--- config.mk ---
export PLATFORM = ihp-sg13g2
export DESIGN_NAME = router_dispatch_ctrl_flat
export DESIGN_NICKNAME = d
export VERILOG_FILES = /design/src/rtl/router_pkg.sv /design/src/rtl/router_dispatch_ctrl_if.sv /design/src/rtl/router_dispatch_ctrl_rr_arbiter.sv /design/src/rtl/router_dispatch_ctrl.sv /design/src/flat_wrapper.sv
export SDC_FILE = /design/constraint.sdc
export NUM_CORES = 1
export LEC_CHECK = 0
export ABC_AREA = 1
export BUFFER_PORTS_ARGS = -buffer_cell sg13g2_buf_2
export CORE_ASPECT_RATIO = 2
export CORE_UTILIZATION = 35
export CTS_BUF_LIST = sg13g2_buf_2
export DETAILED_ROUTE_END_ITERATION = 8
export REMOVE_ABC_BUFFERS = 1
export SYNTH_ARGS = -nofsm -noshare
export SYNTH_HDL_FRONTEND = slang
export SYNTH_SLANG_ARGS = --single-unit
--- constraint.sdc ---
create_clock -name clk -period 2.56 [get_ports clk]
set_input_delay 0.512 -clock clk [delete_from_list [all_inputs] [get_ports clk]]
set_output_delay 0.512 -clock clk [all_outputs]
set_load 0.05 [all_outputs]
--- src/rtl/router_pkg.sv ---
// Shared constants, state encoding and credit helpers for the router dispatch controller.
package router_pkg;

    localparam logic [1:0] DIR_SELF  = 2'b01;
    localparam logic [1:0] DIR_RIGHT = 2'b00;
    localparam logic [1:0] DIR_LEFT  = 2'b10;
    localparam logic [1:0] DIR_BAD   = 2'b11;

    localparam int CRED_W = 4;

    typedef enum logic [1:0] {
        IDLE  = 2'b00,
        ISSUE = 2'b01,
        GAP   = 2'b10
    } state_t;

    // An illegal direction never needs a credit: it is accepted and discarded.
    function automatic logic has_credit(input logic [1:0]        dir,
                                        input logic [CRED_W-1:0] c_self,
                                        input logic [CRED_W-1:0] c_left,
                                        input logic [CRED_W-1:0] c_right);
        logic ok;
        case (dir)
            DIR_SELF:  ok = (c_self  != {CRED_W{1'b0}});
            DIR_LEFT:  ok = (c_left  != {CRED_W{1'b0}});
            DIR_RIGHT: ok = (c_right != {CRED_W{1'b0}});
            default:   ok = 1'b1;
        endcase
        return ok;
    endfunction

    function automatic logic [CRED_W-1:0] cred_step(input logic [CRED_W-1:0] cur,
                                                    input logic              dec,
                                                    input logic              inc,
                                                    input logic [CRED_W-1:0] max);
        logic [CRED_W-1:0] nxt;
        if (dec && !inc) begin
            nxt = cur - CRED_W'(1);
        end else if (inc && !dec && (cur != max)) begin
            nxt = cur + CRED_W'(1);
        end else begin
            nxt = cur;
        end
        return nxt;
    endfunction

endpackage

--- src/rtl/router_dispatch_ctrl_if.sv ---
// Requester handshake, credit returns and master_spi drive bundle of the dispatch controller.
interface router_dispatch_ctrl_if #(
    parameter int WIDTH = 32,
    parameter int NREQ  = 4
);
    logic [NREQ-1:0]       req_valid;
    logic [NREQ-1:0]       req_ready;
    logic [NREQ*WIDTH-1:0] req_instr;
    logic [NREQ*2-1:0]     req_dir;
    logic                  ret_self;
    logic                  ret_left;
    logic                  ret_right;
    logic                  new_instr;
    logic [1:0]            enable;
    logic [WIDTH-1:0]      out_instr;
    logic                  busy;
    logic                  drop_err;
    logic                  cred_err;

    modport master (
        output req_valid, req_instr, req_dir, ret_self, ret_left, ret_right,
        input  req_ready, new_instr, enable, out_instr, busy, drop_err, cred_err
    );

    modport slave (
        input  req_valid, req_instr, req_dir, ret_self, ret_left, ret_right,
        output req_ready, new_instr, enable, out_instr, busy, drop_err, cred_err
    );
endinterface

--- src/rtl/router_dispatch_ctrl_rr_arbiter.sv ---
// Combinational round-robin arbiter: first eligible requester at or after ptr, wrapping.
module rr_arbiter #(
    parameter int NREQ  = 4,
    parameter int PTR_W = (NREQ > 1) ? $clog2(NREQ) : 1
) (
    input  logic [NREQ-1:0]  eligible,
    input  logic [PTR_W-1:0] ptr,
    output logic [NREQ-1:0]  grant,
    output logic [PTR_W-1:0] grant_idx,
    output logic             grant_any
);
    logic found_s;

    // Pass 0 scans from ptr upward, pass 1 wraps to the indices below ptr.
    always_comb begin
        grant     = {NREQ{1'b0}};
        grant_idx = {PTR_W{1'b0}};
        found_s   = 1'b0;
        for (int pass = 0; pass < 2; pass++) begin
            for (int i = 0; i < NREQ; i++) begin
                if (!found_s && eligible[i] && ((pass == 0) == (i >= int'(ptr)))) begin
                    found_s   = 1'b1;
                    grant[i]  = 1'b1;
                    grant_idx = PTR_W'(i);
                end else begin
                    found_s = found_s;
                end
            end
        end
    end

    assign grant_any = found_s;

endmodule

--- src/rtl/router_dispatch_ctrl.sv ---
// Shares the master_spi instruction router between NREQ sources with per-direction credits.
// Optional DISPATCH_STATS_EN adds saturating per-direction ISSUE counters.
module router_dispatch_ctrl
    import router_pkg::*;
#(
    parameter int WIDTH   = 32,
    parameter int NREQ    = 4,
    parameter int CREDITS = 2
) (
    input  logic clk,
    input  logic reset,
    router_dispatch_ctrl_if.slave bus
`ifdef DISPATCH_STATS_EN
    ,
    output logic [15:0] stat_self,
    output logic [15:0] stat_left,
    output logic [15:0] stat_right
`endif
);
    localparam int PTR_W = (NREQ > 1) ? $clog2(NREQ) : 1;
    localparam logic [CRED_W-1:0] CRED_MAX = CRED_W'(CREDITS);

    state_t            state_r, state_s;
    logic [PTR_W-1:0]  ptr_r;
    logic [CRED_W-1:0] cred_self_r, cred_left_r, cred_right_r;
    logic [CRED_W-1:0] cred_self_s, cred_left_s, cred_right_s;
    logic [NREQ-1:0]   eligible_s, grant_s;
    logic [PTR_W-1:0]  grant_idx_s;
    logic              grant_any_s;
    logic [1:0]        sel_dir_s;
    logic [WIDTH-1:0]  sel_instr_s;
    logic              accept_s, legal_s;
    logic              dec_self_s, dec_left_s, dec_right_s, cred_err_s;
    logic              new_instr_r, busy_r, drop_err_r, cred_err_r;
    logic [1:0]        enable_r;
    logic [WIDTH-1:0]  out_instr_r;

    // Eligible requesters: only while IDLE, and only if the target direction has a credit.
    always_comb begin
        eligible_s = {NREQ{1'b0}};
        for (int i = 0; i < NREQ; i++) begin
            eligible_s[i] = bus.req_valid[i] && (state_r == IDLE) &&
                            has_credit(bus.req_dir[i*2 +: 2], cred_self_r, cred_left_r, cred_right_r);
        end
    end

    rr_arbiter #(.NREQ(NREQ), .PTR_W(PTR_W)) u_arb (
        .eligible  (eligible_s),
        .ptr       (ptr_r),
        .grant     (grant_s),
        .grant_idx (grant_idx_s),
        .grant_any (grant_any_s)
    );

    // One-hot grant lets the winner's fields be selected with an AND-OR mux.
    always_comb begin
        sel_dir_s   = 2'b00;
        sel_instr_s = {WIDTH{1'b0}};
        for (int i = 0; i < NREQ; i++) begin
            sel_dir_s   = sel_dir_s   | ({2{grant_s[i]}} & bus.req_dir[i*2 +: 2]);
            sel_instr_s = sel_instr_s | ({WIDTH{grant_s[i]}} & bus.req_instr[i*WIDTH +: WIDTH]);
        end
    end

    assign accept_s = grant_any_s;
    assign legal_s  = grant_any_s && (sel_dir_s != DIR_BAD);

    // Next-state logic: a legal transfer starts the ISSUE/GAP sequence.
    always_comb begin
        state_s = state_r;
        case (state_r)
            IDLE: begin
                if (legal_s) begin
                    state_s = ISSUE;
                end else begin
                    state_s = IDLE;
                end
            end
            ISSUE:   state_s = GAP;
            GAP:     state_s = IDLE;
            default: state_s = IDLE;
        endcase
    end

    // Credit bookkeeping; a return into a full counter is flagged instead of counted.
    always_comb begin
        dec_self_s   = legal_s && (sel_dir_s == DIR_SELF);
        dec_left_s   = legal_s && (sel_dir_s == DIR_LEFT);
        dec_right_s  = legal_s && (sel_dir_s == DIR_RIGHT);
        cred_self_s  = cred_step(cred_self_r,  dec_self_s,  bus.ret_self,  CRED_MAX);
        cred_left_s  = cred_step(cred_left_r,  dec_left_s,  bus.ret_left,  CRED_MAX);
        cred_right_s = cred_step(cred_right_r, dec_right_s, bus.ret_right, CRED_MAX);
        cred_err_s   = (bus.ret_self  && !dec_self_s  && (cred_self_r  == CRED_MAX)) ||
                       (bus.ret_left  && !dec_left_s  && (cred_left_r  == CRED_MAX)) ||
                       (bus.ret_right && !dec_right_s && (cred_right_r == CRED_MAX));
    end

    // State, pointer, credits and registered master_spi/status outputs.
    always_ff @(posedge clk) begin
        if (reset) begin
            state_r      <= IDLE;
            ptr_r        <= {PTR_W{1'b0}};
            cred_self_r  <= CRED_MAX;
            cred_left_r  <= CRED_MAX;
            cred_right_r <= CRED_MAX;
            new_instr_r  <= 1'b0;
            busy_r       <= 1'b0;
            enable_r     <= DIR_SELF;
            out_instr_r  <= {WIDTH{1'b0}};
            drop_err_r   <= 1'b0;
            cred_err_r   <= 1'b0;
        end else begin
            state_r      <= state_s;
            cred_self_r  <= cred_self_s;
            cred_left_r  <= cred_left_s;
            cred_right_r <= cred_right_s;
            if (accept_s) begin
                ptr_r <= (grant_idx_s == PTR_W'(NREQ - 1)) ? {PTR_W{1'b0}} : grant_idx_s + PTR_W'(1);
            end
            if (legal_s) begin
                enable_r    <= sel_dir_s;
                out_instr_r <= sel_instr_s;
            end
            new_instr_r <= (state_s == ISSUE);
            busy_r      <= (state_s != IDLE);
            drop_err_r  <= accept_s && !legal_s;
            cred_err_r  <= cred_err_s;
        end
    end

    assign bus.req_ready = grant_s;
    assign bus.new_instr = new_instr_r;
    assign bus.enable    = enable_r;
    assign bus.out_instr = out_instr_r;
    assign bus.busy      = busy_r;
    assign bus.drop_err  = drop_err_r;
    assign bus.cred_err  = cred_err_r;

`ifdef DISPATCH_STATS_EN
    logic [15:0] stat_self_r, stat_left_r, stat_right_r;

    // Saturating count of ISSUE cycles per dispatched direction.
    always_ff @(posedge clk) begin
        if (reset) begin
            stat_self_r  <= 16'h0000;
            stat_left_r  <= 16'h0000;
            stat_right_r <= 16'h0000;
        end else if (state_r == ISSUE) begin
            case (enable_r)
                DIR_SELF:  if (stat_self_r  != 16'hFFFF) stat_self_r  <= stat_self_r  + 16'h0001;
                DIR_LEFT:  if (stat_left_r  != 16'hFFFF) stat_left_r  <= stat_left_r  + 16'h0001;
                DIR_RIGHT: if (stat_right_r != 16'hFFFF) stat_right_r <= stat_right_r + 16'h0001;
                default:   stat_self_r <= stat_self_r;
            endcase
        end
    end

    assign stat_self  = stat_self_r;
    assign stat_left  = stat_left_r;
    assign stat_right = stat_right_r;
`endif

endmodule

--- src/flat_wrapper.sv ---
// flat-port wrapper written by rule: the top's interface ports become plain ports
module router_dispatch_ctrl_flat import router_pkg::*;
#(
    parameter int WIDTH   = 32,
    parameter int NREQ    = 4,
    parameter int CREDITS = 2
)
  (clk, reset, bus_req_valid, bus_req_instr, bus_req_dir, bus_ret_self, bus_ret_left, bus_ret_right, bus_req_ready, bus_new_instr, bus_enable, bus_out_instr, bus_busy, bus_drop_err, bus_cred_err);
  router_dispatch_ctrl_if #(.WIDTH(WIDTH), .NREQ(NREQ)) bus_i ();
  input  logic clk;
  input  logic reset;
  input wire logic [$bits(bus_i.req_valid)-1:0] bus_req_valid;
  input wire logic [$bits(bus_i.req_instr)-1:0] bus_req_instr;
  input wire logic [$bits(bus_i.req_dir)-1:0] bus_req_dir;
  input wire logic [$bits(bus_i.ret_self)-1:0] bus_ret_self;
  input wire logic [$bits(bus_i.ret_left)-1:0] bus_ret_left;
  input wire logic [$bits(bus_i.ret_right)-1:0] bus_ret_right;
  output wire logic [$bits(bus_i.req_ready)-1:0] bus_req_ready;
  output wire logic [$bits(bus_i.new_instr)-1:0] bus_new_instr;
  output wire logic [$bits(bus_i.enable)-1:0] bus_enable;
  output wire logic [$bits(bus_i.out_instr)-1:0] bus_out_instr;
  output wire logic [$bits(bus_i.busy)-1:0] bus_busy;
  output wire logic [$bits(bus_i.drop_err)-1:0] bus_drop_err;
  output wire logic [$bits(bus_i.cred_err)-1:0] bus_cred_err;
  assign bus_i.req_valid = bus_req_valid;
  assign bus_i.req_instr = bus_req_instr;
  assign bus_i.req_dir = bus_req_dir;
  assign bus_i.ret_self = bus_ret_self;
  assign bus_i.ret_left = bus_ret_left;
  assign bus_i.ret_right = bus_ret_right;
  assign bus_req_ready = bus_i.req_ready;
  assign bus_new_instr = bus_i.new_instr;
  assign bus_enable = bus_i.enable;
  assign bus_out_instr = bus_i.out_instr;
  assign bus_busy = bus_i.busy;
  assign bus_drop_err = bus_i.drop_err;
  assign bus_cred_err = bus_i.cred_err;
  router_dispatch_ctrl #(.WIDTH(WIDTH), .NREQ(NREQ), .CREDITS(CREDITS)) u_core (.clk(clk), .reset(reset), .bus(bus_i));
endmodule
### Word level (Yosys, flattened, before mapping)

Cells that the tools add are included.

| cells by class | value |
|---|---|
| bitwise gates (word level) | 17 |
| equal/unequal tests | 20 |
| reductions and logical operators | 65 |
| order comparisons | 3 |
| add/subtract/negate cells | 7 |
| mux-type cells | 32 |

Operator list:

| operator | number |
|---|---|
| AND 32 bit | 4 |
| bitwise OR 32 bit | 3 |
| logical AND 1 bit | 37 |
| 2-to-1 mux 4 bit | 6 |
| 2-to-1 mux 1 bit | 15 |
| equality test 2 x 1 -> 1 bit (second input constant) | 7 |
| zero test 1 bit | 13 |
| adder 4 x 1 -> 4 bit (second input constant) | 3 |
| equality test 2 bit (second input constant) | 6 |
| equality test 4 x 2 -> 1 bit (second input constant) | 3 |
| zero test 2 bit | 6 |
| 2-to-1 mux 2 bit | 6 |
| inequality test 4 x 2 -> 1 bit (second input constant) | 3 |
| one-hot mux 1 bit (3 select lines) | 4 |
| nonzero test 4 bit | 3 |
| subtractor 4 x 1 -> 4 bit (second input constant) | 3 |
| AND 2 bit | 4 |
| nonzero test 2 bit | 4 |
| bitwise OR 2 bit | 3 |
| greater-or-equal comparator 1 x 2 -> 1 bit (first input constant) | 2 |
| one-hot mux 2 bit (2 select lines) | 1 |
| NOT 1 bit | 3 |
| adder 2 x 1 -> 2 bit (second input constant) | 1 |
| greater-or-equal comparator 2 bit (first input constant) | 1 |
| other kinds (2) | 3 |

| word-level totals | value |
|---|---|
| output and inout bits | 42 |
| logic and storage cells | 155 |
| bits in registers | 54 |

### Logic depth before layout (Yosys ltp)

Gate-level depths: netlist (run 1).

| depth | value |
|---|---|
| word-level depth | 39 |
| mapped depth | 22 |
| depth with buffers taken out | 21 |

### Cells and area by module

From an unflattened synthesis (run 1), not the netlist that was laid out.

| second synthesis, totals | value |
|---|---|
| cell total of the unflattened synthesis | 482 |
| area total of the unflattened synthesis | 6377.6 um2 |

By module, submodules not included:

| module | seq. area each (um2) | instances | cells each | area each (um2) |
|---|---|---|---|---|
| router_dispatch_ctrl | 2596.4 | 1 | 453 | 6136.3 |
| rr_arbiter | 0.0 | 1 | 29 | 241.3 |

### Least setup slack after synthesis (run 1)

OpenSTA, ideal clock, no wires.

| timing | value |
|---|---|
| path type | input-to-output |
| from | input port bus_req_dir[3] |
| to | output port bus_req_ready[1] |
| data arrival time | 1.531 ns |
| setup slack | 0.517 ns |
| data required time | 2.048 ns |
| stages on the path | 10 |
| path through | inv_1 -> nor3_1 -> nor2_1 -> nand3_1 -> nand3_1 -> nor2b_2 -> nand3_1 -> nand2_1 -> buf_1 -> buf_1 |

| on the way | value |
|---|---|
| cells in the longest elaborated chain, start to end | 21 |
| elaborated cells between the ends (all ways) | 24 |
| those cells by class | eq/ne: 2; mux: 7; reduce/logical: 15 |

Ends and longest elaborated chain:

| item | line | RTL |
|---|---|---|
| start, declared | flat_wrapper.sv:14 | `input wire logic [$bits(bus_i.req_dir)-1:0] bus_req_dir;` |
| equality test 2 bit (tied with other cells) | router_pkg.sv:23 | `case (dir)` |
| one-hot mux 1 bit (3 select lines) * | router_pkg.sv:23 |  |
| logical AND 1 bit * | router_dispatch_ctrl.sv:42 | `eligible_s[i] = bus.req_valid[i] && (state_r == IDLE) &&` |
| logical AND 1 bit (2 in series) | router_dispatch_ctrl_rr_arbiter.sv:21 | `if (!found_s && eligible[i] && ((pass == 0) == (i >= int'(ptr)))) begin` |
| 2-to-1 mux 1 bit | router_dispatch_ctrl_rr_arbiter.sv:21 |  |
| zero test 1 bit | router_dispatch_ctrl_rr_arbiter.sv:21 |  |
| logical AND 1 bit (2 in series) | router_dispatch_ctrl_rr_arbiter.sv:21 |  |
| 2-to-1 mux 1 bit | router_dispatch_ctrl_rr_arbiter.sv:21 |  |
| zero test 1 bit | router_dispatch_ctrl_rr_arbiter.sv:21 |  |
| logical AND 1 bit | router_dispatch_ctrl_rr_arbiter.sv:21 |  |
| 2-to-1 mux 1 bit | router_dispatch_ctrl_rr_arbiter.sv:21 |  |
| zero test 1 bit | router_dispatch_ctrl_rr_arbiter.sv:21 |  |
| logical AND 1 bit (2 in series) | router_dispatch_ctrl_rr_arbiter.sv:21 |  |
| 2-to-1 mux 1 bit | router_dispatch_ctrl_rr_arbiter.sv:21 |  |
| zero test 1 bit | router_dispatch_ctrl_rr_arbiter.sv:21 |  |
| logical AND 1 bit (2 in series) | router_dispatch_ctrl_rr_arbiter.sv:21 |  |
| 2-to-1 mux 1 bit * | router_dispatch_ctrl_rr_arbiter.sv:21 |  |
| end, declared | flat_wrapper.sv:18 | `output wire logic [$bits(bus_i.req_ready)-1:0] bus_req_ready;` |

Mark *: on every way between the ends. The rest lies on a longest branch, timed or not.

### Worst setup path in the final report (run 1)

| timing | value |
|---|---|
| from | register u_core.cred_self_r[0] |
| to | output port bus_req_ready[1] |

| on the way | value |
|---|---|
| cells in the longest elaborated chain, start to end | 24 |
| elaborated cells between the ends (all ways) | 31 |
| those cells by class | mux: 11; reduce/logical: 20 |

Ends and longest elaborated chain:

| item | line | RTL |
|---|---|---|
| start, declared | router_dispatch_ctrl.sv:25 | `logic [CRED_W-1:0] cred_self_r, cred_left_r, cred_right_r;` |
| start signal, assigned | router_dispatch_ctrl.sv:114 | `cred_self_r <= cred_self_s;` |
| nonzero test 4 bit * | router_pkg.sv:24 | `DIR_SELF: ok = (c_self != {CRED_W{1'b0}});` |
| one-hot mux 1 bit (3 select lines) | router_pkg.sv:23 |  |
| logical AND 1 bit | router_dispatch_ctrl.sv:42 |  |
| logical AND 1 bit | router_dispatch_ctrl_rr_arbiter.sv:21 |  |
| 2-to-1 mux 1 bit | router_dispatch_ctrl_rr_arbiter.sv:21 |  |
| zero test 1 bit | router_dispatch_ctrl_rr_arbiter.sv:21 |  |
| logical AND 1 bit (2 in series) | router_dispatch_ctrl_rr_arbiter.sv:21 |  |
| 2-to-1 mux 1 bit | router_dispatch_ctrl_rr_arbiter.sv:21 |  |
| (+5 left out) | - |  |
| logical AND 1 bit | router_dispatch_ctrl_rr_arbiter.sv:21 |  |
| 2-to-1 mux 1 bit | router_dispatch_ctrl_rr_arbiter.sv:21 |  |
| zero test 1 bit | router_dispatch_ctrl_rr_arbiter.sv:21 |  |
| logical AND 1 bit (2 in series) | router_dispatch_ctrl_rr_arbiter.sv:21 |  |
| 2-to-1 mux 1 bit | router_dispatch_ctrl_rr_arbiter.sv:21 |  |
| zero test 1 bit | router_dispatch_ctrl_rr_arbiter.sv:21 |  |
| logical AND 1 bit (2 in series) | router_dispatch_ctrl_rr_arbiter.sv:21 |  |
| 2-to-1 mux 1 bit * | router_dispatch_ctrl_rr_arbiter.sv:21 |  |

Marks and branches as above.

==> results of run 1 <==
[power groups by stage]
stage                     Sequential, mW  Clock [mW]  Combinational (mW)
after floorplan                     1.98           0                1.44
after global placement              1.67           0                2.48
after detailed placement            1.68           0                2.53
after CTS                           1.65       0.264                2.54
after global routing                1.67       0.296                2.77
final                               1.65       0.250                2.52
[synthesized netlist by cell type, types with 4 or more instances]
cell,n
nor2_1,20
a21oi_2,4
xnor2_1,4
dfrbpq_1,53
a21oi_1,15
nand2_2,18
nor2_2,18
buf_1,18
nand2_1,104
inv_2,7
nor3_1,8
o21ai_1,44
inv_1,32
nand4_1,35
a22oi_1,34
buf_4,7
nand3_1,20
nor2b_1,36
[placed cells by master (no fill, tap or decap), drive strengths merged]
| cell type | count |
|---|---|
| nand3b | 2 |
| o21ai | 44 |
| xor2 | 1 |
| nor3 | 8 |
| dfrbpq | 53 |
| nand3 | 20 |
| tiehi | 53 |
| a21oi | 19 |
| a21o | 2 |
| buf | 233 |
| nor2 | 38 |
| nand2 | 122 |
| nand2b | 2 |
| nor2b | 37 |
| nand4 | 35 |
| inv | 43 |
| xnor2 | 4 |
| a221oi | 1 |
| a22oi | 34 |
| and2 | 2 |
[logic make-up after synthesis]
| logic type | count (synthesis) | share of synthesized area |
|---|---|---|
| XOR/XNOR | 5 | 0.0112 |
| AO/OA/AOI/OAI | 100 | 0.154 |
| buffers and inverters | 67 | 0.0770 |
| other | 1 | 0.00112 |
| AND/OR/NAND/NOR | 266 | 0.358 |
| flip-flops | 53 | 0.399 |
[worst paths after layout]
check | start | endpoint | slack, ps | cells after the start
min reg2reg | u_core.state_r[0] | u_core.state_r[1] | 320 | 2
max reg2reg | u_core.cred_self_r[0] | u_core.bus.out_instr[2] | 340 | 18
min | u_core.state_r[0] | u_core.state_r[1] | 320 | 2
max | u_core.cred_self_r[0] | bus_req_ready[1] | 260 | 10
[through the flow]
| step | worst slack (ps) | cells | hold WS (ps) | power [mW] | util |
|---|---|---|---|---|---|
| floorplan | -572 | 517 | 285 | 3.42 | - |
| global placement | 209 | 741 | 302 | 4.15 | 0.474 |
| detailed placement | 149 | 741 | 307 | 4.21 | 0.474 |
| CTS | 220 | 753 | 330 | 4.46 | 0.479 |
| global route | 59.6 | 753 | 348 | 4.74 | 0.479 |
| finish | 255 | 753 | 323 | 4.42 | 0.479 |
[final cells by class]
class | instances | area, sq um | share of cell area
multi-input combinational | 371 | 3400 | 0.391
sequential | 53 | 2600 | 0.299
timing repair buffer | 224 | 1980 | 0.227
tie | 53 | 385 | 0.0442
inverter | 40 | 236 | 0.0271
clock buffer | 9 | 81.6 | 0.00939
clock inverter | 3 | 16.3 | 0.00188
[flip-flops by register name, summed over array words and instances, names as in the netlist]
| register | flops |
|---|---|
| u_core.bus.drop_err | 1 |
| u_core.bus.enable | 2 |
| u_core.ptr_r | 2 |
| u_core.cred_left_r | 4 |
| u_core.bus.cred_err | 1 |
| u_core.cred_right_r | 4 |
| u_core.state_r | 2 |
| u_core.cred_self_r | 4 |
| u_core.bus.out_instr | 32 |
| u_core.bus.busy | 1 |
[per-layer routing]
| metal | GRT usage | part of all wire | vias to the layer above |
|---|---|---|---|
| Metal3 | 0.126 | 0.42 | 102 |
| Metal5 | 0 | 0 | - |
| Metal4 | 0.00127 | 0.032 | 0 |
| Metal1 | - | - | 2173 |
| Metal2 | 0.231 | 0.55 | 1798 |
[worst max-delay path, stage by stage (launching register included)]
cell	delay, ps
dfrbpq_1	250
nor2_2	90
nand2_2	110
nand2_1	50
nand3_1	90
nand3_1	110
nand3_1	150
nor2b_2	100
nand3_1	140
nand2_1	220
buf_2	210
==> summary.txt, run 1 <==
GRT
  – Grt total ovfl: 0
  – Gr usage total: 0.0862
  – Largest net degree at the start of global routing: 9
  – First-pass GRT wire length: about 28 mm
  – Initial antenna violation count: 0
  – Vias in the first global route: between 4000 and 5000

Pwr
  – Int Power: 2.56 mW
  – Flop pwr share: 0.373
  – Pleak: approximately 620 nW
  – PD cells: 509 nW/um^2
  – Clock Power Share: 0.056
  – Gate power share: 0.570
  – Switching power: roughly 1.9 mW
  – Switching share of power: 0.421
  – Max IR drop VDD: about 8.5 mV

Route
  – Post-Route WL: around 19 mm
  – DR vias/cell: ~5.4
  – Final ANT Viol Nets: 0
  – Metal3 wire length: a little over 8 mm
  – Drt wl/cell: 25.4 microns
  – Via count: about 4100
  – Initial DRC count: 285
  – WL Metal4: roughly 600 microns
  – Detailed Routing Iterations Pass 1: 5
  – DRT Metal2 WL: between 10 and 15 mm
  – DRC viols: 0

Timing
  – RSZ-0062 raised after global routing: no
  – Worst slew pin tran: ~290 ps
  – Final period util: 0.900
  – Setup_tns: 0 ps
  – # setup viols final: 0
  – Fmax: roughly 430 MHz
  – Tmin final: about 2300 ps
  – Slew Viols, Final: 0
  – Final Hold Viols: 0
  – Max-fanout violation count: 0
  – Clock Skew: 9.02 ps
  – Max transition margin: 0.885

Floorplanning
  – Core Rows: 50
  – Tap Count: 0
  – Num ports: ~190
  – Horiz. Die Dim: around 130 microns
  – Die Area: between 20000 and 30000 sq um
  – Initial Util: 0.359
  – Die H: between 200 and 250 microns
  – Core ar.: about 18000 sq um

Final layout
  – Finished Cell Area: around 8700 sq um
  – Net count, final: 897
  – Layout Area Growth over Synthesis: 33.6%
  – Fill count: between 1000 and 1500
  – Antenna cells: 0
  – Fraction of layout cells with a size suffix above 1: 0.329

Outcome
  – Status: finished clean

Logic synthesis
  – Post-Syn Area per Cell: about 13 sq um
  – Synth area leaders: dfrbpq_1, nand2_1, o21ai_1, nand4_1, a22oi_1
  – Syn Std Cell Area: roughly 6500 sq um
  – Post-synth top flop: dfrbpq_1
  – Synth Register Bits: 53
  – Post-Syn Instances: between 400 and 500
  – Unique masters post-synth: 29
  – Yosys top cell area share: 0.399
  – Yosys top cell by area: dfrbpq_1
  – Sequential share of the synthesized area: 0.399
  – YS warnings: 1

Run
  – Max cap viols: 0

Critical path
  – Critical path class: flip-flop to primary output
  – Critical path data arrival time: approximately 1800 ps
  – Crit-path max FO: 8
  – Worst setup EP type: primary output
  – Worst Path Required: 2050 ps
  – CP Launch Type: flip-flop

Placement
  – I/O Buffers: about 190
  – GPL Wtd Cong: approximately 0.63
  – Post-DP Area: about 8600 sq um
  – DP Wirelength: around 16 mm

CTS
  – Worst-skew pair later-pin latency: roughly 280 ps
  – Clock Tree Buf Depth: 2
  – Clock Sink Count: 53
  – CTS Hold Bufs: 0
  – CTS tree: built
  – Reg clk slew, reported paths: approximately 80 ps
  – Root Buffer: buf_2
  – Post-CTS sizing: 0
  – H-tree level count: 3
  – CTS buffer count: 9
  – Setup Buffers After CTS: 0

Hold path
  – Worst min path class: flip-flop to flip-flop
(Power assumes the default switching activity.)
==> run 2: changes to the inputs <==
--- a/config.mk
+++ b/config.mk
@@ -5,12 +5,12 @@
 export SDC_FILE = /design/constraint.sdc
 export NUM_CORES = 1
 export LEC_CHECK = 0
-export ABC_AREA = 1
 export BUFFER_PORTS_ARGS = -buffer_cell sg13g2_buf_2
 export CORE_ASPECT_RATIO = 2
-export CORE_UTILIZATION = 35
+export CORE_UTILIZATION = 40
 export CTS_BUF_LIST = sg13g2_buf_2
 export DETAILED_ROUTE_END_ITERATION = 8
+export PLACE_DENSITY = 0.67
 export REMOVE_ABC_BUFFERS = 1
 export SYNTH_ARGS = -nofsm -noshare
 export SYNTH_HDL_FRONTEND = slang
==> run 2 against run 1 <==
  * Final cell count shrank 0.80%
  * Clock skew grew 2.1 ps
  * Setup slack lost 61 ps
  * Core utilization grew 4.0 points
  * Maximum frequency shrank 2.6%
  * Critical endpoint is now bus_req_ready[2]
  * Synthesized cell count shrank 1.8%
  * Highest routed layer is now Metal5
==> summary.txt, run 2 <==
Outcome
  – Status: finished clean (unchanged)

Floorplanning
  – Die H: 227 microns (was 228 microns)
  – Die Area: 29800 sq um (was 29900 sq um)
  – Horiz. Die Dim: 131 microns (about the same)
  – Core Rows: 50 (unchanged)
  – Core ar.: 18100 sq um (about the same)
  – Num ports: 187 (unchanged)
  – Initial Util: 0.409 (was 0.359)
  – Tap Count: 0 (unchanged)

Timing
  – Max-fanout violation count: 0 (unchanged)
  – Smallest hold slack: 301 ps (was 323 ps)
  – Tmin final: 2370 ps (was 2300 ps)
  – Slew Viols, Final: 0 (unchanged)
  – Max transition margin: 0.865 (was 0.885)
  – Final Hold Viols: 0 (unchanged)
  – Clock Skew: 11.2 ps (was 9.02 ps)
  – # setup viols final: 0 (unchanged)
  – Fmax: 423 MHz (was 434 MHz)
  – Worst slew pin tran: 339 ps (was 288 ps)
  – Final period util: 0.924 (was 0.900)
  – Setup_tns: 0 ps (unchanged)

Placement
  – I/O Buffers: 186 (unchanged)
  – DP Wirelength: 17.3 mm (was 16.3 mm)
  – Post-DP Area: 9180 sq um (was 8600 sq um)
  – GPL Wtd Cong: 0.589 (was 0.630)

Route
  – Via count: 4328 (was 4073)
  – DRC viols: 0 (unchanged)
  – DRT Metal2 WL: 11.4 mm (was 10.4 mm)
  – Initial DRC count: 311 (was 285)
  – DR vias/cell: 5.79 (was 5.41)
  – Final ANT Viol Nets: 0 (unchanged)
  – Drt wl/cell: 27.2 microns (was 25.4 microns)
  – Detailed Routing Iterations Pass 1: 4 (was 5)
  – Metal3 wire length: 7.85 mm (was 8.09 mm)
  – Post-Route WL: 20.3 mm (was 19.1 mm)
  – WL Metal4: 1.07 mm (was 602 microns)

Logic synthesis
  – YS warnings: 1 (unchanged)
  – Post-Syn Instances: 483 (was 492)
  – Synth area leaders: dfrbpq_1, a221oi_1, a22oi_1, nor3_2, and2_1 (was dfrbpq_1, nand2_1, o21ai_1, nand4_1, a22oi_1)
  – Yosys top cell area share: 0.352 (was 0.399)
  – Post-Syn Area per Cell: 15.3 sq um (was 13.2 sq um)
  – Largest family of logic cells by synthesized area: simple AND/OR/NAND/NOR gates (unchanged)
  – Count leader, synth: dfrbpq_1 (was nand2_1)
  – Post-synth top flop: dfrbpq_1 (unchanged)
  – Unique masters post-synth: 43 (was 29)
  – Simple-Gate Fraction of Synth Area: 0.321 (was 0.358)
  – Sequential share of the synthesized area: 0.352 (was 0.399)
  – Post-synthesis mux area share: 0.0147 (was 0)
  – Post-synthesis xor/xnor area fraction: 0.00983 (was 0.0112)
  – Commonest cells post-synth: dfrbpq_1, nor2_1, inv_1, a22oi_1, and2_1 (was nand2_1, dfrbpq_1, o21ai_1, nor2b_1, nand4_1)
  – Synth Register Bits: 53 (unchanged)
  – Yosys top cell by area: dfrbpq_1 (unchanged)
  – Compound-gate portion of the synthesized area: 0.166 (was 0.154)
  – Syn Std Cell Area: 7380 sq um (was 6510 sq um)

Critical path
  – Critical path class: flip-flop to primary output (unchanged)
  – Max incr delay on CP: 250 ps (about the same)
  – FF-to-FF path depth: 14 (was 18)
  – CP Launch Type: flip-flop (unchanged)
  – Crit-path max FO: 7 (was 8)
  – Worst setup EP type: primary output (unchanged)
  – CP most frequent cell: a22oi_1 (was nand3_1)
  – Worst Path Required: 2050 ps (about the same)
  – Reg2reg start: u_core.cred_right_r[0] (was u_core.cred_self_r[0])
  – R2R Setup Slk: 250 ps (was 340 ps)
  – CP max stage cell: dfrbpq_1 (unchanged)
  – Critical Path, Cell by Cell: nor4_2 -> buf_2 -> a22oi_1 -> nand4_1 -> buf_1 -> a22oi_1 -> o21ai_1 -> and2_2 -> buf_4 (was nor2_2 -> nand2_2 -> nand2_1 -> nand3_1 -> nand3_1 -> nand3_1 -> nor2b_2 -> nand3_1 -> nand2_1 -> buf_2)
  – Reg-to-reg endpoint: u_core.bus.out_instr[3] (was u_core.bus.out_instr[2])
  – Critical path data arrival time: 1850 ps (was 1790 ps)

CTS
  – H-tree level count: 3 (unchanged)
  – CTS buffer count: 9 (unchanged)
  – Root Buffer: buf_2 (unchanged)
  – Worst-skew pair later-pin latency: 270 ps (was 280 ps)
  – Clock Sink Count: 53 (unchanged)
  – Reg clk slew, reported paths: 70 ps (was 80 ps)
  – CTS tree: built (unchanged)
  – CTS Hold Bufs: 0 (unchanged)
  – Clock Tree Buf Depth: 2 (unchanged)

GRT
  – Vias in the first global route: 4152 (was 4138)
  – Largest net degree at the start of global routing: 9 (unchanged)
  – Grt total ovfl: 0 (unchanged)
  – Initial antenna violation count: 0 (unchanged)
  – First-pass GRT wire length: 29.8 mm (was 28.1 mm)
  – Gr usage total: 0.0910 (was 0.0862)

Final layout
  – Max reg flops: 32 (unchanged)
  – Antenna cells: 0 (unchanged)
  – Most common cell after layout, fill and taps aside: buf_2 (unchanged)
  – Most frequent cells in the layout: buf_2, dfrbpq_1, tiehi (was buf_2, nand2_1, dfrbpq_1, tiehi, o21ai_1)
  – Finished Cell Area: 9380 sq um (was 8690 sq um)
  – Final Util: 0.520 (was 0.479)
  – Layout Area Growth over Synthesis: 27.1% (was 33.6%)
  – Fraction of layout cells with a size suffix above 1: 0.369 (was 0.329)
  – Net count, final: 891 (was 897)

Hold path
  – Worst min path class: flip-flop to flip-flop (unchanged)
  – Hold EP: u_core.state_r[1] (unchanged)
  – Hold_sp: u_core.state_r[1] (was u_core.state_r[0])
  – Hold path cells: 1 (was 2)

Pwr
  – Pleak: 580 nW (was 624 nW)
  – Design Power: 4.98 mW (was 4.42 mW)
  – PD cells: 530 nW/um^2 (was 509 nW/um^2)
  – Max IR drop VDD: 7.48 mV (was 8.50 mV)

Run
  – Max cap viols: 0 (unchanged)
## run 2: critical path: cells and delay by family (launching register included)
family,cells,cell delay [ps]
flops,1,250
simple gates,3,430
buf+inv,3,470
compound gates,3,430
## run 2: power by group
part / internal, mW / switching [mW] / total (mW)
sequential: 1.51 / 0.138 / 1.65
combinational: 1.28 / 1.79 / 3.07
clock: 0.0738 / 0.179 / 0.253
## run 2: what timing repair did
action	in CTS	in global routing
pin swaps	1	5
setup endpoints to repair	2	5
setup buffers	1	7
resized for setup	1	4
## run 2: worst max path at each step
stage / start / end / slack [ps]
floorplan: bus_req_dir[3] / u_core.bus.out_instr[0] / -640
global placement: bus_req_dir[0] / u_core.bus.out_instr[20] / 70
detailed placement: bus_req_dir[0] / u_core.bus.out_instr[20] / 3
CTS: u_core.cred_right_r[1] / bus_req_ready[2] / 30
global route: u_core.cred_left_r[1] / bus_req_ready[2] / -10
finish: u_core.cred_left_r[1] / bus_req_ready[2] / 190
## run 2: cell type report
| cell class | count | area [sq um] |
|---|---|---|
| Clock inverter | 3 | 16.3 |
| Multi-Input combinational cell | 340 | 3790 |
| Sequential cell | 53 | 2600 |
| Fill cell | 1116 | 8670 |
| Inverter | 46 | 252 |
| Timing Repair Buffer | 243 | 2260 |
| Tie cell | 53 | 385 |
| Clock buffer | 9 | 81.6 |
## run 2: stage by stage
step | setup WS, ps | cells
floorplan | -644 | 492
global placement | 72.5 | 727
detailed placement | 2.93 | 727
CTS | 32.1 | 740
finish | 194 | 747
global route | -13.9 | 747
## run 2: cell families (layout without fill, tap and decap cells)
family / after synthesis / in the layout
AO/OA/AOI/OAI: 104 / 104
XOR/XNOR: 5 / 5
flip-flops: 53 / 53
buffers and inverters: 89 / 301
other: 1 / 53
AND/OR/NAND/NOR: 225 / 225
multiplexers: 6 / 6
## run 2: routing by layer
metal   part of all wire  vias to the layer above  GRT usage
Metal1                 -                     2231          -
Metal3              0.39                      158      0.120
Metal2              0.56                     1937      0.260
Metal5            0.0012                        -          0
Metal4             0.052                        2    0.00399
==> run 3: changes to the inputs <==
--- a/config.mk
+++ b/config.mk
@@ -7,6 +7,7 @@
 export LEC_CHECK = 0
 export BUFFER_PORTS_ARGS = -buffer_cell sg13g2_buf_2
 export CORE_ASPECT_RATIO = 2
+export CORE_MARGIN = 30
 export CORE_UTILIZATION = 40
 export CTS_BUF_LIST = sg13g2_buf_2
 export DETAILED_ROUTE_END_ITERATION = 8
==> run 3 against run 2 <==
  * Sequential share of layout area grew 0.20 points
  * Sequential power barely moved
  * Maximum frequency fell by 0.80%
  * Combinational power decreased by 3%
  * Routed wire length up 9.3%
==> summary.txt, run 3 (same netlist as run 2, synthesis figures left out) <==
Final layout
  – Antenna cells: 0 (unchanged)
  – Max reg flops: 32 (unchanged)
  – Most frequent cells in the layout: buf_2, dfrbpq_1, tiehi (unchanged)
  – Fraction of layout cells with a size suffix above 1: 0.359 (was 0.369)
  – Net count, final: 894 (was 891)
  – Final Util: 0.516 (was 0.520)
  – Most common cell after layout, fill and taps aside: buf_2 (unchanged)
  – Layout Area Growth over Synthesis: 26.1% (was 27.1%)

GRT
  – Grt total ovfl: 0 (unchanged)
  – Largest net degree at the start of global routing: 9 (unchanged)
  – Gr usage total: 0.0739 (was 0.0910)
  – Vias in the first global route: 4210 (was 4152)
  – Initial antenna violation count: 0 (unchanged)
  – First-pass GRT wire length: 31.7 mm (was 29.8 mm)

Pwr
  – Pleak: 584 nW (was 580 nW)
  – Max IR drop VDD: 9.10 mV (was 7.48 mV)
  – PD cells: 523 nW/um^2 (was 530 nW/um^2)
  – Design Power: 4.87 mW (was 4.98 mW)

Route
  – Drt wl/cell: 29.6 microns (was 27.2 microns)
  – Post-Route WL: 22.2 mm (was 20.3 mm)
  – Initial DRC count: 317 (was 311)
  – DRC viols: 0 (unchanged)
  – Via count: 4447 (was 4328)
  – Detailed Routing Iterations Pass 1: 4 (unchanged)
  – Final ANT Viol Nets: 0 (unchanged)
  – DR vias/cell: 5.93 (was 5.79)

CTS
  – Root Buffer: buf_2 (unchanged)
  – Reg clk slew, reported paths: 90 ps (was 70 ps)
  – H-tree level count: 3 (unchanged)
  – CTS tree: built (unchanged)
  – Clock Tree Buf Depth: 2 (unchanged)
  – CTS buffer count: 9 (unchanged)
  – Clock Sink Count: 53 (unchanged)
  – CTS Hold Bufs: 0 (unchanged)
  – Worst-skew pair later-pin latency: 290 ps (was 270 ps)

Critical path
  – Max incr delay on CP: 300 ps (was 250 ps)
  – R2R Setup Slk: 260 ps (was 250 ps)
  – Crit path buf inv count: 2 (was 3)
  – Reg-to-reg endpoint: u_core.bus.out_instr[24] (was u_core.bus.out_instr[3])
  – Critical Path, Cell by Cell: nor4_2 -> buf_2 -> a22oi_1 -> nand4_1 -> a22oi_1 -> o21ai_1 -> and2_1 -> buf_2 (was nor4_2 -> buf_2 -> a22oi_1 -> nand4_1 -> buf_1 -> a22oi_1 -> o21ai_1 -> and2_2 -> buf_4)
  – FF-to-FF path depth: 13 (was 14)
  – CP Launch Type: flip-flop (unchanged)
  – Crit-path max FO: 8 (was 7)
  – CP max stage cell: dfrbpq_1 (unchanged)
  – Crit path max-delay family: compound AO/OA/AOI/OAI gates (was buffers and inverters)
  – Reg2reg start: u_core.cred_self_r[0] (was u_core.cred_right_r[0])
  – Worst Path Required: 2050 ps (about the same)
  – Critical path class: flip-flop to primary output (unchanged)
  – Worst setup EP type: primary output (unchanged)
  – Critical path data arrival time: 1870 ps (was 1850 ps)

Timing
  – Tmin final: 2380 ps (was 2370 ps)
  – Final Hold Viols: 0 (unchanged)
  – Fmax: 419 MHz (was 423 MHz)
  – Worst slew pin tran: 332 ps (was 339 ps)
  – Clock Skew: 21.6 ps (was 11.2 ps)
  – RSZ-0062 raised after global routing: no
  – Setup ws final: 175 ps (was 194 ps)
  – Max-fanout violation count: 0 (unchanged)
  – Max transition margin: 0.868 (was 0.865)
  – Final period util: 0.932 (was 0.924)
  – Smallest hold slack: 296 ps (was 301 ps)
  – # setup viols final: 0 (unchanged)
  – Slew Viols, Final: 0 (unchanged)

Floorplanning
  – Die Area: 39300 sq um (was 29800 sq um)
  – Tap Count: 0 (unchanged)
  – Core ar.: 18100 sq um (unchanged)
  – Num ports: 187 (unchanged)
  – Initial Util: 0.409 (unchanged)
  – Core Rows: 50 (unchanged)
  – Horiz. Die Dim: 156 microns (was 131 microns)
  – Die H: 252 microns (was 227 microns)

Run
  – Max cap viols: 0 (unchanged)

Outcome
  – Status: finished clean (unchanged)

Placement
  – GPL Wtd Cong: 0.603 (was 0.589)
  – I/O Buffers: 186 (unchanged)
  – Dpl ws: -9.33 ps (was 2.93 ps)
  – DP Wirelength: 19.2 mm (was 17.3 mm)

Hold path
  – Hold_sp: u_core.state_r[1] (unchanged)
  – Hold EP: u_core.state_r[1] (unchanged)
  – Worst min path class: flip-flop to flip-flop (unchanged)
  – Hold path cells: 1 (unchanged)
## run 3: where the power goes
part           switching [mW]  internal, mW
logic                    1.80          1.17
registers               0.130          1.51
clock network           0.187        0.0739
## run 3: how the worst max path moves through the flow
stage,startpoint,endpoint,slack [ps],cells after the start
6_report,u_core.cred_self_r[0],bus_req_ready[2],180,8
4_1_cts,u_core.cred_self_r[0],bus_req_ready[2],50,8
2_1_floorplan,bus_req_dir[3],u_core.bus.out_instr[0],-640,9
3_5_place_dp,bus_req_dir[7],u_core.bus.out_instr[15],-9,12
3_3_place_gp,bus_req_dir[7],u_core.bus.out_instr[15],70,12
5_1_grt,u_core.cred_left_r[2],bus_req_ready[1],20,8
## run 3: cell type report
| cell class | count | area, sq um |
|---|---|---|
| inverters | 46 | 252 |
| multi-input cells | 340 | 3790 |
| repair buffers | 246 | 2200 |
| tie cells | 53 | 385 |
| fillers | 1112 | 8740 |
| clock buffers | 9 | 81.6 |
| flip-flops and latches | 53 | 2600 |
| clock inverters | 3 | 16.3 |
## run 3: routing by layer
metal / GRT usage / vias to the layer above / wire [microns]
Metal5: 0 / - / 0
Metal4: 0.00496 / 0 / 1150
Metal3: 0.102 / 166 / 9000
Metal2: 0.199 / 2043 / 12000
Metal1: - / 2238 / -
## run 3: repair_timing
item                                    CTS  global route
pin swaps                                 3             3
resized for setup                         0             2
endpoints found under the setup margin    3             3
setup buffers                             4             5
## run 3: stage by stage
step	std cells	instance area, sq um	TNS, ps
finish	750	9310	0
global placement	729	9110	0
floorplan	492	7010	-21340
global route	750	9310	0
detailed placement	729	9110	-9.33
CTS	745	9260	0
